**config.mk**
```make
export PLATFORM = asap7
export DESIGN_NAME = mr_accumulator_sequencer_flat
export DESIGN_NICKNAME = d
export VERILOG_FILES = /design/src/rtl/mr_accumulator_sequencer_if.sv /design/src/rtl/mr_accumulator_sequencer.sv /design/src/flat_wrapper.sv
export SDC_FILE = /design/constraint.sdc
export NUM_CORES = 1
export LEC_CHECK = 0
export BUFFER_PORTS_ARGS = -buffer_cell BUFx4_ASAP7_75t_R
export CAP_MARGIN = 40
export CORE_MARGIN = 2.5
export CORE_UTILIZATION = 37
export CORNER = WC
export CTS_BUF_LIST = BUFx8_ASAP7_75t_R
export CTS_CLUSTER_SIZE = 10
export DETAILED_ROUTE_END_ITERATION = 8
export PLACE_DENSITY = 0.73
export REMOVE_ABC_BUFFERS = 1
export SYNTH_ARGS = -nofsm -noshare
export SYNTH_HDL_FRONTEND = slang
export SYNTH_SLANG_ARGS = --single-unit
```
**constraint.sdc**
```tcl
# times in ps, capacitances in fF
create_clock -name CLK -period 449 [get_ports CLK]
set_input_delay 44.9 -clock CLK [delete_from_list [all_inputs] [get_ports CLK]]
set_output_delay 44.9 -clock CLK [all_outputs]
set_load 2 [all_outputs]
```
**src/rtl/mr_accumulator_sequencer_if.sv**
```systemverilog
// Bus bundle between the accumulator sequencer (master) and its environment:
// instruction handshake, memory port and arithmetic-unit lines.
interface mr_accumulator_sequencer_if #(
  parameter int ADDR_W = 8,
  parameter int DATA_W = 16
);
  logic              INSTR_VALID;
  logic              INSTR_READY;
  logic [2:0]        INSTR_OP;
  logic [ADDR_W-1:0] INSTR_ADDR;
  logic              MEM_RD;
  logic              MEM_WR;
  logic [ADDR_W-1:0] MEM_ADDR;
  logic [DATA_W-1:0] MEM_WDATA;
  logic [DATA_W-1:0] MEM_RDATA;
  logic              MEM_ACK;
  logic              O2;
  logic              O1;
  logic              O0;
  logic [DATA_W-1:0] D_OUT;
  logic [DATA_W-1:0] ACC_OUT;
  logic [DATA_W-1:0] AH_ACC;
  logic              ZFLAG;
  logic              RETIRE;
  logic [15:0]       RETIRED;

  modport master (
    input  INSTR_VALID, INSTR_OP, INSTR_ADDR, MEM_RDATA, MEM_ACK, AH_ACC,
    output INSTR_READY, MEM_RD, MEM_WR, MEM_ADDR, MEM_WDATA,
           O2, O1, O0, D_OUT, ACC_OUT, ZFLAG, RETIRE, RETIRED
  );

  modport slave (
    output INSTR_VALID, INSTR_OP, INSTR_ADDR, MEM_RDATA, MEM_ACK, AH_ACC,
    input  INSTR_READY, MEM_RD, MEM_WR, MEM_ADDR, MEM_WDATA,
           O2, O1, O0, D_OUT, ACC_OUT, ZFLAG, RETIRE, RETIRED
  );
endinterface

```
**src/rtl/mr_accumulator_sequencer.sv**
```systemverilog
// Instruction sequencer and accumulator holder around the mrarithmeticunit
// datapath: fetches operands, drives the unit, registers its result.
module mr_accumulator_sequencer #(
  parameter int ADDR_W = 8,
  parameter int DATA_W = 16
) (
  input  logic                        CLK,
  input  logic                        RESET,
  mr_accumulator_sequencer_if.master  bus
);

  localparam logic [2:0] OP_ADD   = 3'b000;
  localparam logic [2:0] OP_SUB   = 3'b001;
  localparam logic [2:0] OP_LOAD  = 3'b100;
  localparam logic [2:0] OP_STORE = 3'b101;
  localparam logic [2:0] OP_IDLE  = 3'b110;

  typedef enum logic [1:0] {
    S_IDLE,
    S_FETCH,
    S_EXEC,
    S_WRITE
  } state_t;

  state_t              state_q, state_d;
  logic [2:0]          op_q, op_d;
  logic [ADDR_W-1:0]   addr_q, addr_d;
  logic [DATA_W-1:0]   opnd_q, opnd_d;
  logic [DATA_W-1:0]   acc_q, acc_d;
  logic                zflag_q, zflag_d;
  logic                retire_q, retire_d;
  logic [15:0]         retired_q, retired_d;

  always_comb begin
    state_d   = state_q;
    op_d      = op_q;
    addr_d    = addr_q;
    opnd_d    = opnd_q;
    acc_d     = acc_q;
    retire_d  = 1'b0;
    retired_d = retired_q;
    unique case (state_q)
      S_IDLE: begin
        if (bus.INSTR_VALID) begin
          op_d   = bus.INSTR_OP;
          addr_d = bus.INSTR_ADDR;
          if (bus.INSTR_OP == OP_ADD || bus.INSTR_OP == OP_SUB ||
              bus.INSTR_OP == OP_LOAD) begin
            state_d = S_FETCH;
          end else if (bus.INSTR_OP[2:1] == 2'b01) begin
            state_d = S_EXEC;
          end else if (bus.INSTR_OP == OP_STORE) begin
            state_d = S_WRITE;
          end else begin
            // NOP retires on the accepting edge and never leaves IDLE
            retire_d  = 1'b1;
            retired_d = retired_q + 16'd1;
          end
        end
      end
      S_FETCH: begin
        if (bus.MEM_ACK) begin
          opnd_d  = bus.MEM_RDATA;
          state_d = S_EXEC;
        end
      end
      S_EXEC: begin
        acc_d     = (op_q == OP_LOAD) ? opnd_q : bus.AH_ACC;
        retire_d  = 1'b1;
        retired_d = retired_q + 16'd1;
        state_d   = S_IDLE;
      end
      S_WRITE: begin
        if (bus.MEM_ACK) begin
          retire_d  = 1'b1;
          retired_d = retired_q + 16'd1;
          state_d   = S_IDLE;
        end
      end
      default: state_d = S_IDLE;
    endcase
    zflag_d = (acc_d == '0);
  end

  always_ff @(posedge CLK) begin
    if (RESET) begin
      state_q   <= S_IDLE;
      op_q      <= '0;
      addr_q    <= '0;
      opnd_q    <= '0;
      acc_q     <= '0;
      zflag_q   <= 1'b1;
      retire_q  <= 1'b0;
      retired_q <= '0;
    end else begin
      state_q   <= state_d;
      op_q      <= op_d;
      addr_q    <= addr_d;
      opnd_q    <= opnd_d;
      acc_q     <= acc_d;
      zflag_q   <= zflag_d;
      retire_q  <= retire_d;
      retired_q <= retired_d;
    end
  end

  logic       in_exec;
  logic [2:0] alu_op;

  assign in_exec = (state_q == S_EXEC);
  assign alu_op  = in_exec ? op_q : OP_IDLE;

  assign bus.INSTR_READY = (state_q == S_IDLE);
  assign bus.MEM_RD      = (state_q == S_FETCH);
  assign bus.MEM_WR      = (state_q == S_WRITE);
  assign bus.MEM_ADDR    = (state_q == S_FETCH || state_q == S_WRITE) ? addr_q : '0;
  assign bus.MEM_WDATA   = (state_q == S_WRITE) ? acc_q : '0;
  assign bus.O2          = alu_op[2];
  assign bus.O1          = alu_op[1];
  assign bus.O0          = alu_op[0];
  // CLR drives a zero operand even though the operand register is stale
  assign bus.D_OUT       = (in_exec && op_q[2:1] != 2'b01) ? opnd_q : '0;
  assign bus.ACC_OUT     = acc_q;
  assign bus.ZFLAG       = zflag_q;
  assign bus.RETIRE      = retire_q;
  assign bus.RETIRED     = retired_q;

endmodule

```
**src/flat_wrapper.sv**
```systemverilog
// flat-port wrapper written by rule: the top's interface ports become plain ports
module mr_accumulator_sequencer_flat 
#(
  parameter int ADDR_W = 8,
  parameter int DATA_W = 16
)
  (CLK, RESET, bus_INSTR_VALID, bus_INSTR_OP, bus_INSTR_ADDR, bus_MEM_RDATA, bus_MEM_ACK, bus_AH_ACC, bus_INSTR_READY, bus_MEM_RD, bus_MEM_WR, bus_MEM_ADDR, bus_MEM_WDATA, bus_O2, bus_O1, bus_O0, bus_D_OUT, bus_ACC_OUT, bus_ZFLAG, bus_RETIRE, bus_RETIRED);
  mr_accumulator_sequencer_if #(.ADDR_W(ADDR_W), .DATA_W(DATA_W)) bus_i ();
  input  logic CLK;
  input  logic RESET;
  input wire logic [$bits(bus_i.INSTR_VALID)-1:0] bus_INSTR_VALID;
  input wire logic [$bits(bus_i.INSTR_OP)-1:0] bus_INSTR_OP;
  input wire logic [$bits(bus_i.INSTR_ADDR)-1:0] bus_INSTR_ADDR;
  input wire logic [$bits(bus_i.MEM_RDATA)-1:0] bus_MEM_RDATA;
  input wire logic [$bits(bus_i.MEM_ACK)-1:0] bus_MEM_ACK;
  input wire logic [$bits(bus_i.AH_ACC)-1:0] bus_AH_ACC;
  output wire logic [$bits(bus_i.INSTR_READY)-1:0] bus_INSTR_READY;
  output wire logic [$bits(bus_i.MEM_RD)-1:0] bus_MEM_RD;
  output wire logic [$bits(bus_i.MEM_WR)-1:0] bus_MEM_WR;
  output wire logic [$bits(bus_i.MEM_ADDR)-1:0] bus_MEM_ADDR;
  output wire logic [$bits(bus_i.MEM_WDATA)-1:0] bus_MEM_WDATA;
  output wire logic [$bits(bus_i.O2)-1:0] bus_O2;
  output wire logic [$bits(bus_i.O1)-1:0] bus_O1;
  output wire logic [$bits(bus_i.O0)-1:0] bus_O0;
  output wire logic [$bits(bus_i.D_OUT)-1:0] bus_D_OUT;
  output wire logic [$bits(bus_i.ACC_OUT)-1:0] bus_ACC_OUT;
  output wire logic [$bits(bus_i.ZFLAG)-1:0] bus_ZFLAG;
  output wire logic [$bits(bus_i.RETIRE)-1:0] bus_RETIRE;
  output wire logic [$bits(bus_i.RETIRED)-1:0] bus_RETIRED;
  assign bus_i.INSTR_VALID = bus_INSTR_VALID;
  assign bus_i.INSTR_OP = bus_INSTR_OP;
  assign bus_i.INSTR_ADDR = bus_INSTR_ADDR;
  assign bus_i.MEM_RDATA = bus_MEM_RDATA;
  assign bus_i.MEM_ACK = bus_MEM_ACK;
  assign bus_i.AH_ACC = bus_AH_ACC;
  assign bus_INSTR_READY = bus_i.INSTR_READY;
  assign bus_MEM_RD = bus_i.MEM_RD;
  assign bus_MEM_WR = bus_i.MEM_WR;
  assign bus_MEM_ADDR = bus_i.MEM_ADDR;
  assign bus_MEM_WDATA = bus_i.MEM_WDATA;
  assign bus_O2 = bus_i.O2;
  assign bus_O1 = bus_i.O1;
  assign bus_O0 = bus_i.O0;
  assign bus_D_OUT = bus_i.D_OUT;
  assign bus_ACC_OUT = bus_i.ACC_OUT;
  assign bus_ZFLAG = bus_i.ZFLAG;
  assign bus_RETIRE = bus_i.RETIRE;
  assign bus_RETIRED = bus_i.RETIRED;
  mr_accumulator_sequencer #(.ADDR_W(ADDR_W), .DATA_W(DATA_W)) u_core (.CLK(CLK), .RESET(RESET), .bus(bus_i));
endmodule
```
==> results.json, run 1 <==
{
  "viasPerCell": 6.155,
  "p_leak_nw": 1004,
  "maxCapViolCount": 0,
  "worst_setup_path_end_kind": "flop",
  "routed_wl_mm": 1.281,
  "area_growth_pct": 31.72,
  "cpPeakStageDelay_ps": 80,
  "synth_comb_area_leader": "simple AND/OR/NAND/NOR gates",
  "p_sw_uw": 80.54,
  "fmax_mhz": 2293,
  "dpl.cell_count": 586,
  "drt_iter0_markers": 91,
  "setup_tns_ps": 0,
  "path_buf_inv": 1,
  "die_area_um2": 272.8,
  "core_um2": 126.7,
  "synth-xor-area-share_pct": 1.990,
  "antenna_cells": 0,
  "crit_family": "simple AND/OR/NAND/NOR gates",
  "period_minus_slack_ps": 436.2,
  "cts_tree": "done",
  "crit_slowest_cell": "DFFHQNx1",
  "dpl-instance-area_um2": 62.15,
  "intPower_uw": 237.3,
  "yosysTopAreaCellShare_pct": 37.42,
  "critPathRequiredTime_ps": 504,
  "root_buffer": "BUFx8",
  "rsz0062_at_grt": "true",
  "slew_headroom_pct": 32.30,
  "rows": 41,
  "path_cells": "OR3x1, OR4x1, OR3x1, BUFx3, OR3x1, XNOR2x2, AND2x2",
  "ys_ff_latch": 63,
  "multiInputGateArea_um2": 24.65,
  "dieHeight_um": 16.52,
  "yosysWarnings": 1,
  "period_share_pct": 97.14,
  "seq_area_frac_synth_pct": 37.42,
  "stdcell_count": 607,
  "synth_area_um2": 49.09,
  "path_clk_slew_ps": 20,
  "drive_above_1_share_pct": 45.90,
  "finalHoldViolations": 0,
  "nets": 568,
  "synth_compound_area_share_pct": 14.70,
  "grt_start_max_net_pins": 45,
  "cp_common_cell": "OR3x1",
  "fillCellCount": 667,
  "cts_buffer_depth": 2,
  "irDropWorstVdd_mv": 1.588,
  "total_power_uw": 318.8,
  "comb_power_share_pct": 20.3,
  "start_util_pct": 38.74,
  "clkPwrFrac_pct": 33.3,
  "postLayoutCellArea_um2": 64.66,
  "path_max_fanout": 7,
  "yosys.area_share.simple_pct": 33.47,
  "gp_routability_congestion": 0.5580,
  "hpwl_mm": 1.051,
  "wl_per_cell_um": 2.110,
  "path_class": "flop to flop",
  "portBuffers": 126,
  "critPathArrivalTime_ps": 491,
  "grtUsageTotal_pct": 5.737,
  "io_pins": 127,
  "final-setup-viol-count": 0,
  "status": "complete, no violations",
  "layout_common_cells": "BUFx4, DFFHQNx1, NOR2x1, INVx1, NAND2x1",
  "synthCells": 408,
  "synth_top_area_cell": "DFFHQNx1",
  "synth.area.top_cells": "DFFHQNx1, NOR2x1, NAND2x1",
  "dr.pass1.iters": 2,
  "globalRouteOverflowTotal": 0,
  "maxSlewViolCount": 0,
  "worst_pin_slew_ps": 216.6,
  "fin_worst_skew_ps": 3.806,
  "layout_commonest_cell": "BUFx4",
  "grt_first_pass_wirelength_mm": 1.933,
  "seq_power_share_pct": 46.4,
  "yosys.area_share.adder_pct": 0,
  "via_count": 3736,
  "cts_htree_levels": 3,
  "route.detailed.drc": 0,
  "seq_area_um2": 18.37,
  "antenna_left": 0,
  "clock_sinks": 63,
  "first_global_vias": 3769,
  "power_density_mw_per_mm2": 4930,
  "cts_buffers": 9,
  "switching_share_pct": 25.26,
  "ys_types": 30,
  "hold_path.class": "input pin to flop",
  "dieWidth_um": 16.52,
  "clock_latency_ps": 75,
  "syn_avg_cell_area_um2": 0.1203,
  "startpoint_type": "flop"
}
## Yosys cell counts (all sizes together)
master / n
XNOR2: 6
AND3: 22
OA22: 1
OR4: 5
NOR2: 53
AND2: 18
OR5: 1
OR2: 9
NAND2: 44
INV: 49
AO22: 6
AND5: 6
OA21: 7
AO221: 4
DFFHQN: 63
OA33: 2
AND4: 3
AO21: 7
NOR3: 6
OA211: 29
BUF: 51
OAI21: 6
OR3: 10
## worst min-delay path, cell delays in order
cell and delay (ps):
BUFx4 31, OA21x2 32, NOR2x1 12
## cell families (layout without fill, tap and decap cells)
family	count (synthesis)	after routing
AND/OR/NAND/NOR	177	177
buffers and inverters	100	217
flip-flops	63	63
AO/OA/AOI/OAI	62	62
XOR/XNOR	6	6
## layer usage
layer / vias up / wire length, um / track usage [%]
M4: 94 / 160 / 3.570
M2: 1877 / 441 / 10.53
M6: 0 / 0 / 0
M5: 0 / 153 / 4.355
M1: 1537 / - / -
M3: 228 / 525 / 10.14
M7: - / 0 / 0
## stage by stage
stage | hold slack [ps] | utilization, % | setup WS, ps
floorplan | 39.74 | - | -123.2
global placement | 104.9 | 49.05 | 10.57
finish | 25.73 | 51.02 | 12.84
detailed placement | 104.1 | 49.05 | 3.841
global route | 25.71 | 51.02 | -2.152
CTS | 24.37 | 50.77 | 6.742
## registers in the layout, indices dropped and copies added (netlist names)
name / cells
u_core.bus.ACC_OUT: 16
u_core.bus.ZFLAG: 1
u_core.addr_q: 8
u_core.state_q: 2
u_core.op_q: 3
u_core.bus.RETIRED: 16
u_core.bus.RETIRE: 1
u_core.opnd_q: 16
## power groups by stage
| stage | combinational, mW | sequential (mW) | clock, mW |
|---|---|---|---|
| finish | 0.0647 | 0.148 | 0.106 |
| global route | 0.0684 | 0.149 | 0.112 |
| CTS | 0.0652 | 0.148 | 0.107 |
| detailed placement | 0.0646 | 0.152 | 0 |
| global placement | 0.0641 | 0.152 | 0 |
| floorplan | 0.0385 | 0.152 | 0 |
## what timing repair did
item / in CTS / in global routing
pin swaps: 1 / 3
hold buffers: 0 / 0
endpoints found under the setup margin: 33 / 16
setup buffers: 2 / 4
hold endpoints to repair: 0 / 0
gates resized for setup: 2 / 2
## final cells by class
type	count	share of cell area (%)
Clock buffer	10	2.706
Clock inverter	5	0.3608
Inverter	49	3.360
Multi-Input combinational cell	245	38.13
Sequential cell	63	28.41
Tap cell	82	3.698
Timing Repair Buffer	153	23.34
## final timing paths
kind | depth (start not counted) | start | end | slack (ps)
max reg2reg | 7 | u_core.bus.RETIRED[3]$_SDFFE_PP0P_ | u_core.bus.RETIRED[12]$_SDFFE_PP0P_ | 13
min reg2reg | 2 | u_core.bus.RETIRED[6]$_SDFFE_PP0P_ | u_core.bus.RETIRED[6]$_SDFFE_PP0P_ | 105
max | 7 | u_core.bus.RETIRED[3]$_SDFFE_PP0P_ | u_core.bus.RETIRED[12]$_SDFFE_PP0P_ | 13
min | 3 | bus_INSTR_OP[1] | u_core.state_q[0]$_SDFFE_PP0P_ | 26
Power figures use the tool's default switching activity.
==> inputs of run 2 (changes only) <==
RECOVER_POWER = 50   (was default)
==> run 2 against run 1 <==
  * Sequential share of layout area about the same
  * Clock-buffer cell count unchanged
  * Cell count did not move
  * Flip-flop and latch count is the same
  * Sequential power about the same
  * Power about the same
  * Worst setup slack better by 0.61 ps
  * Utilization is essentially flat
  * Wire length hardly changed
  * Register-to-register slack hardly changed
  * Highest routed layer unchanged
==> results.json, run 2 (synthesized netlist as in run 1, its figures left out) <==
{
  "path_class": "flop to flop",
  "maxCapViolCount": 0,
  "globalRouteOverflowTotal": 0,
  "finalHoldViolations": 0,
  "rows": 41,
  "drt_iter0_markers": 88,
  "gp_routability_congestion": 0.5580,
  "critPathRequiredTime_ps": 504,
  "crit_slowest_cell": "DFFHQNx1",
  "path_clk_slew_ps": 20,
  "wl_m4_um": 162,
  "fin_worst_skew_ps": 3.767,
  "io_pins": 127,
  "drive_above_1_share_pct": 45.90,
  "rsz0062_at_grt": "true",
  "cp_num_cells": 7,
  "min_path_cells": 3,
  "period_minus_slack_ps": 435.5,
  "setup_tns_ps": 0,
  "multiInputGateArea_um2": 24.65,
  "grt_first_pass_wirelength_mm": 1.933,
  "grtUsageTotal_pct": 5.737,
  "cts_htree_levels": 3,
  "startpoint_type": "flop",
  "grt_start_max_net_pins": 45,
  "total_power_uw": 318.7,
  "antenna_left": 0,
  "via_count": 3763,
  "fmax_mhz": 2296,
  "m2_length_um": 440,
  "fillCellCount": 667,
  "reg2reg_to": "u_core.bus.RETIRED[9]$_SDFFE_PP0P_",
  "cts_buffers": 9,
  "dieWidth_um": 16.52,
  "die_area_um2": 272.8,
  "first_global_vias": 3769,
  "worst_pin_slew_ps": 210.8,
  "crit_end": "u_core.bus.RETIRED[9]$_SDFFE_PP0P_",
  "reg2reg_depth": 7,
  "dpl.cell_count": 586,
  "dr.pass1.iters": 2,
  "clock_latency_ps": 75,
  "r2r_slack_ps": 13,
  "hold_path.class": "input pin to flop",
  "dieHeight_um": 16.52,
  "area_growth_pct": 31.69,
  "final-setup-viol-count": 0,
  "path_buf_inv": 1,
  "layout_commonest_cell": "BUFx4",
  "slew_headroom_pct": 34.14,
  "r2r-start": "u_core.bus.RETIRED[3]$_SDFFE_PP0P_",
  "worst_setup_path_end_kind": "flop",
  "wl_per_cell_um": 2.109,
  "path_max_fanout": 7,
  "cpPeakStageDelay_ps": 80,
  "crit_family": "simple AND/OR/NAND/NOR gates",
  "cp_common_cell": "OR3x1",
  "layout_common_cells": "BUFx4, DFFHQNx1, NOR2x1, INVx1, NAND2x1",
  "antenna_cells": 0,
  "cts_tree": "done",
  "critPathArrivalTime_ps": 490,
  "clock_sinks": 63,
  "root_buffer": "BUFx8",
  "status": "complete, no violations",
  "start_util_pct": 38.74,
  "hpwl_mm": 1.051,
  "stdcell_count": 607,
  "dr_wl_m3_um": 524,
  "maxSlewViolCount": 0,
  "nets": 568,
  "crit_start": "u_core.bus.RETIRED[3]$_SDFFE_PP0P_",
  "irDropWorstVdd_mv": 1.587,
  "cts_buffer_depth": 2,
  "routed_wl_mm": 1.280,
  "route.detailed.drc": 0,
  "seq_area_um2": 18.37,
  "core_um2": 126.7,
  "p_leak_nw": 1004,
  "path_cells": "OR3x1, OR4x1, OR3x1, BUFx3, OR3x1, XNOR2x2, AND2x2",
  "portBuffers": 126,
  "viasPerCell": 6.199,
  "power_density_mw_per_mm2": 4929,
  "period_share_pct": 97.00
}
## run 2: changes by cell type in the layout (fill, tap and decap cells not counted)
cell / previous run / this run
BUFx2: 19 / 20
BUFx3: 5 / 4
## run 2: repair_timing
| item | CTS | global route |
|---|---|---|
| pin swaps | 1 | 3 |
| endpoints found under the setup margin | 33 | 16 |
| setup buffers | 2 | 4 |
| hold buffers | 0 | 0 |
| resized for setup | 2 | 2 |
## run 2: stage by stage
| step | hold slack (ps) | setup slack (ps) | area, um2 | utilization, % |
|---|---|---|---|---|
| floorplan | 39.74 | -123.2 | 45.15 | - |
| global placement | 104.9 | 10.57 | 62.15 | 49.05 |
| detailed placement | 104.1 | 3.841 | 62.15 | 49.05 |
| CTS | 24.37 | 6.742 | 64.34 | 50.77 |
| global route | 25.71 | -2.152 | 64.65 | 51.01 |
| finish | 25.61 | 13.45 | 64.65 | 51.01 |
## run 2: layout make-up
class	count	area share (%)
inverter	49	3.360
clock inverter	5	0.3608
multi-input combinational	245	38.14
clock buffer	10	2.706
tap	82	3.699
timing repair buffer	153	23.32
sequential	63	28.42
## run 2: power breakdown
| part | internal (mW) | switching (mW) |
|---|---|---|
| registers | 0.141 | 0.00639 |
| logic | 0.0352 | 0.0287 |
| clock network | 0.0606 | 0.0453 |
## run 2: worst min-delay path by stage
stage,startpoint,end
floorplan,RESET,u_core.bus.ACC_OUT[0]$_SDFF_PP0_
global placement,bus_INSTR_OP[1],u_core.state_q[0]$_SDFFE_PP0P_
detailed placement,u_core.bus.RETIRED[6]$_SDFFE_PP0P_,u_core.bus.RETIRED[6]$_SDFFE_PP0P_
CTS,bus_INSTR_OP[1],u_core.state_q[0]$_SDFFE_PP0P_
global route,bus_INSTR_OP[1],u_core.state_q[0]$_SDFFE_PP0P_
finish,bus_INSTR_OP[1],u_core.state_q[0]$_SDFFE_PP0P_
## run 2: worst register-to-register path, stage delays in order, from the launching register on
cell and delay (ps):
DFFHQNx1 80, OR3x1 53, OR4x1 60, OR3x1 57, BUFx3 42, OR3x1 53, XNOR2x2 45, AND2x2 27
## run 2: layer usage
layer	track usage (%)	part of all wire (%)
M2	10.53	34
M3	10.14	41
M4	3.570	13
M5	4.355	12
M6	0	0
M7	0	0
==> inputs of run 3 (changes only) <==
PLACE_DENSITY = 0.7   (was 0.73)
clock period = 550 ps   (was 449 ps; I/O delays follow)
==> run 3 against run 2 <==
  * Sequential power decreased by 18%
  * Combinational power is 22% lower
  * Clock-buffer cell count is 1 higher
  * Die area stayed put
  * Via count is 3.8% lower
  * Critical path type is now flop to output port
  * Critical endpoint is now bus_D_OUT[8]
==> results.json, run 3 (synthesized netlist as in run 1, its figures left out) <==
{
  "min_path_cells": 3,
  "irDropWorstVdd_mv": 1.337,
  "hold_start": "bus_INSTR_OP[1]",
  "route.detailed.drc": 0,
  "core_um2": 126.7,
  "cts_resized": 0,
  "path_buf_inv": 3,
  "cts_tree": "done",
  "area_growth_pct": 28.93,
  "critPathArrivalTime_ps": 463,
  "nets": 549,
  "worst_pin_slew_ps": 201.9,
  "clkPwrFrac_pct": 35.2,
  "cts_buffers": 9,
  "root_buffer": "BUFx8",
  "seq_power_share_pct": 45.7,
  "cts_buffer_depth": 2,
  "critPathRequiredTime_ps": 495,
  "status": "complete, no violations",
  "routed_wl_mm": 1.250,
  "p_sw_uw": 66.82,
  "final-setup-viol-count": 0,
  "r2r-start": "u_core.op_q[2]$_SDFFE_PP0P_",
  "antenna_left": 0,
  "crit_family": "buffers and inverters",
  "antenna_cells": 0,
  "p_leak_nw": 975.8,
  "utilization_pct": 49.94,
  "worst_setup_path_end_kind": "output port",
  "grt_first_pass_wirelength_mm": 1.892,
  "grtUsageTotal_pct": 5.639,
  "hpwl_mm": 1.032,
  "drive_above_1_share_pct": 44.58,
  "gp_routability_congestion": 0.5589,
  "dieHeight_um": 16.52,
  "drt_iter0_markers": 66,
  "path_max_fanout": 14,
  "globalRouteOverflowTotal": 0,
  "maxSlewViolCount": 0,
  "r2r_slack_ps": 55,
  "first_global_vias": 3573,
  "cpPeakStageDelay_ps": 106,
  "dr.pass1.iters": 4,
  "rows": 41,
  "layout_common_cells": "BUFx4, DFFHQNx1, NOR2x1, INVx1, NAND2x1",
  "portBuffers": 126,
  "start_util_pct": 38.74,
  "fillCellCount": 659,
  "hold_path.class": "input pin to flop",
  "finalHoldViolations": 0,
  "switching_share_pct": 25.20,
  "dieWidth_um": 16.52,
  "slew_headroom_pct": 36.91,
  "crit_slowest_cell": "DFFHQNx1",
  "clock_latency_ps": 74,
  "io_pins": 127,
  "rsz0062_at_grt": "false",
  "setup_tns_ps": 0,
  "timing.hold.ws_ps": 35.82,
  "period_share_pct": 94.25,
  "reg2reg_depth": 7,
  "period_minus_slack_ps": 518.4,
  "path_class": "flop to output port",
  "path_clk_slew_ps": 21,
  "cts_htree_levels": 3,
  "power_density_mw_per_mm2": 4188,
  "comb_power_share_pct": 19.1,
  "worstHoldEndpoint": "u_core.state_q[0]$_SDFFE_PP0P_",
  "path_cells": "BUFx2, NAND2x2, AO21x1, BUFx3, NOR2x1, BUFx4",
  "die_area_um2": 272.8,
  "cts_hold_buf": 0,
  "grt_start_max_net_pins": 45,
  "fmax_mhz": 1929,
  "wl_per_cell_um": 2.122,
  "startpoint_type": "flop",
  "maxCapViolCount": 0,
  "reg2reg_to": "u_core.bus.ZFLAG$_SDFF_PP1_",
  "multiInputGateArea_um2": 24.63,
  "viasPerCell": 6.148,
  "via_count": 3621,
  "fin_worst_skew_ps": 3.983,
  "layout_commonest_cell": "BUFx4",
  "postCtsSetupBuffers": 1,
  "clock_sinks": 63,
  "seq_area_um2": 18.37,
  "intPower_uw": 197.3
}
==> run 3: stage by stage <==
stage / setup slack, ps / instance area, um2 / cells / total power, mW
2_1_floorplan: -22.19 / 45.15 / 357 / 0.1560
3_3_place_gp: 71.48 / 61.03 / 572 / 0.1751
3_5_place_dp: 69.51 / 61.03 / 572 / 0.1755
4_1_cts: 29.66 / 63.31 / 589 / 0.2672
5_1_grt: 9.992 / 63.29 / 589 / 0.2740
6_report: 31.62 / 63.29 / 589 / 0.2651
==> run 3: power groups by stage <==
stage          registers [mW]  logic, mW  clock network, mW
2_1_floorplan           0.124     0.0315                  0
3_3_place_gp            0.125     0.0506                  0
3_5_place_dp            0.125     0.0509                  0
4_1_cts                 0.121     0.0512             0.0948
5_1_grt                 0.122     0.0535             0.0987
6_report                0.121     0.0506             0.0933
==> run 3: layout make-up <==
cell class	instances	area share [%]
multi-input cells	245	38.91
flip-flops and latches	63	29.03
repair buffers	134	21.38
clock buffers	11	3.041
clock inverters	5	0.4377
well taps	82	3.778
inverters	49	3.432
==> run 3: worst max-delay path by stage <==
stage          slack (ps)                      startpoint  cells past startpoint                       endpoint
6_report               32  u_core.state_q[0]$_SDFFE_PP0P_                      6                   bus_D_OUT[8]
5_1_grt                10  u_core.state_q[0]$_SDFFE_PP0P_                      6                   bus_D_OUT[1]
4_1_cts                30  u_core.state_q[0]$_SDFFE_PP0P_                      6                   bus_D_OUT[1]
3_5_place_dp           70  u_core.state_q[0]$_SDFFE_PP0P_                      6                   bus_D_OUT[1]
3_3_place_gp           71  u_core.state_q[0]$_SDFFE_PP0P_                      6                   bus_D_OUT[7]
2_1_floorplan         -22  u_core.state_q[0]$_SDFFE_PP0P_                      4  u_core.opnd_q[0]$_SDFFE_PP0P_
==> run 3: worst min-delay path: stages <==
cell	delay (ps)
BUFx4	31
OA21x2	32
NOR2x1	12
==> run 3: layer usage <==
metal / share of wire [%] / up-vias / global-route usage [%] / wire, um
M3: 40 / 204 / 9.825 / 505
M1: - / 1500 / - / -
M6: 0 / 0 / 0 / 0
M4: 14 / 99 / 4.156 / 172
M5: 12 / 2 / 4.069 / 146
M2: 34 / 1816 / 10.13 / 425
M7: 0 / - / 0 / 0
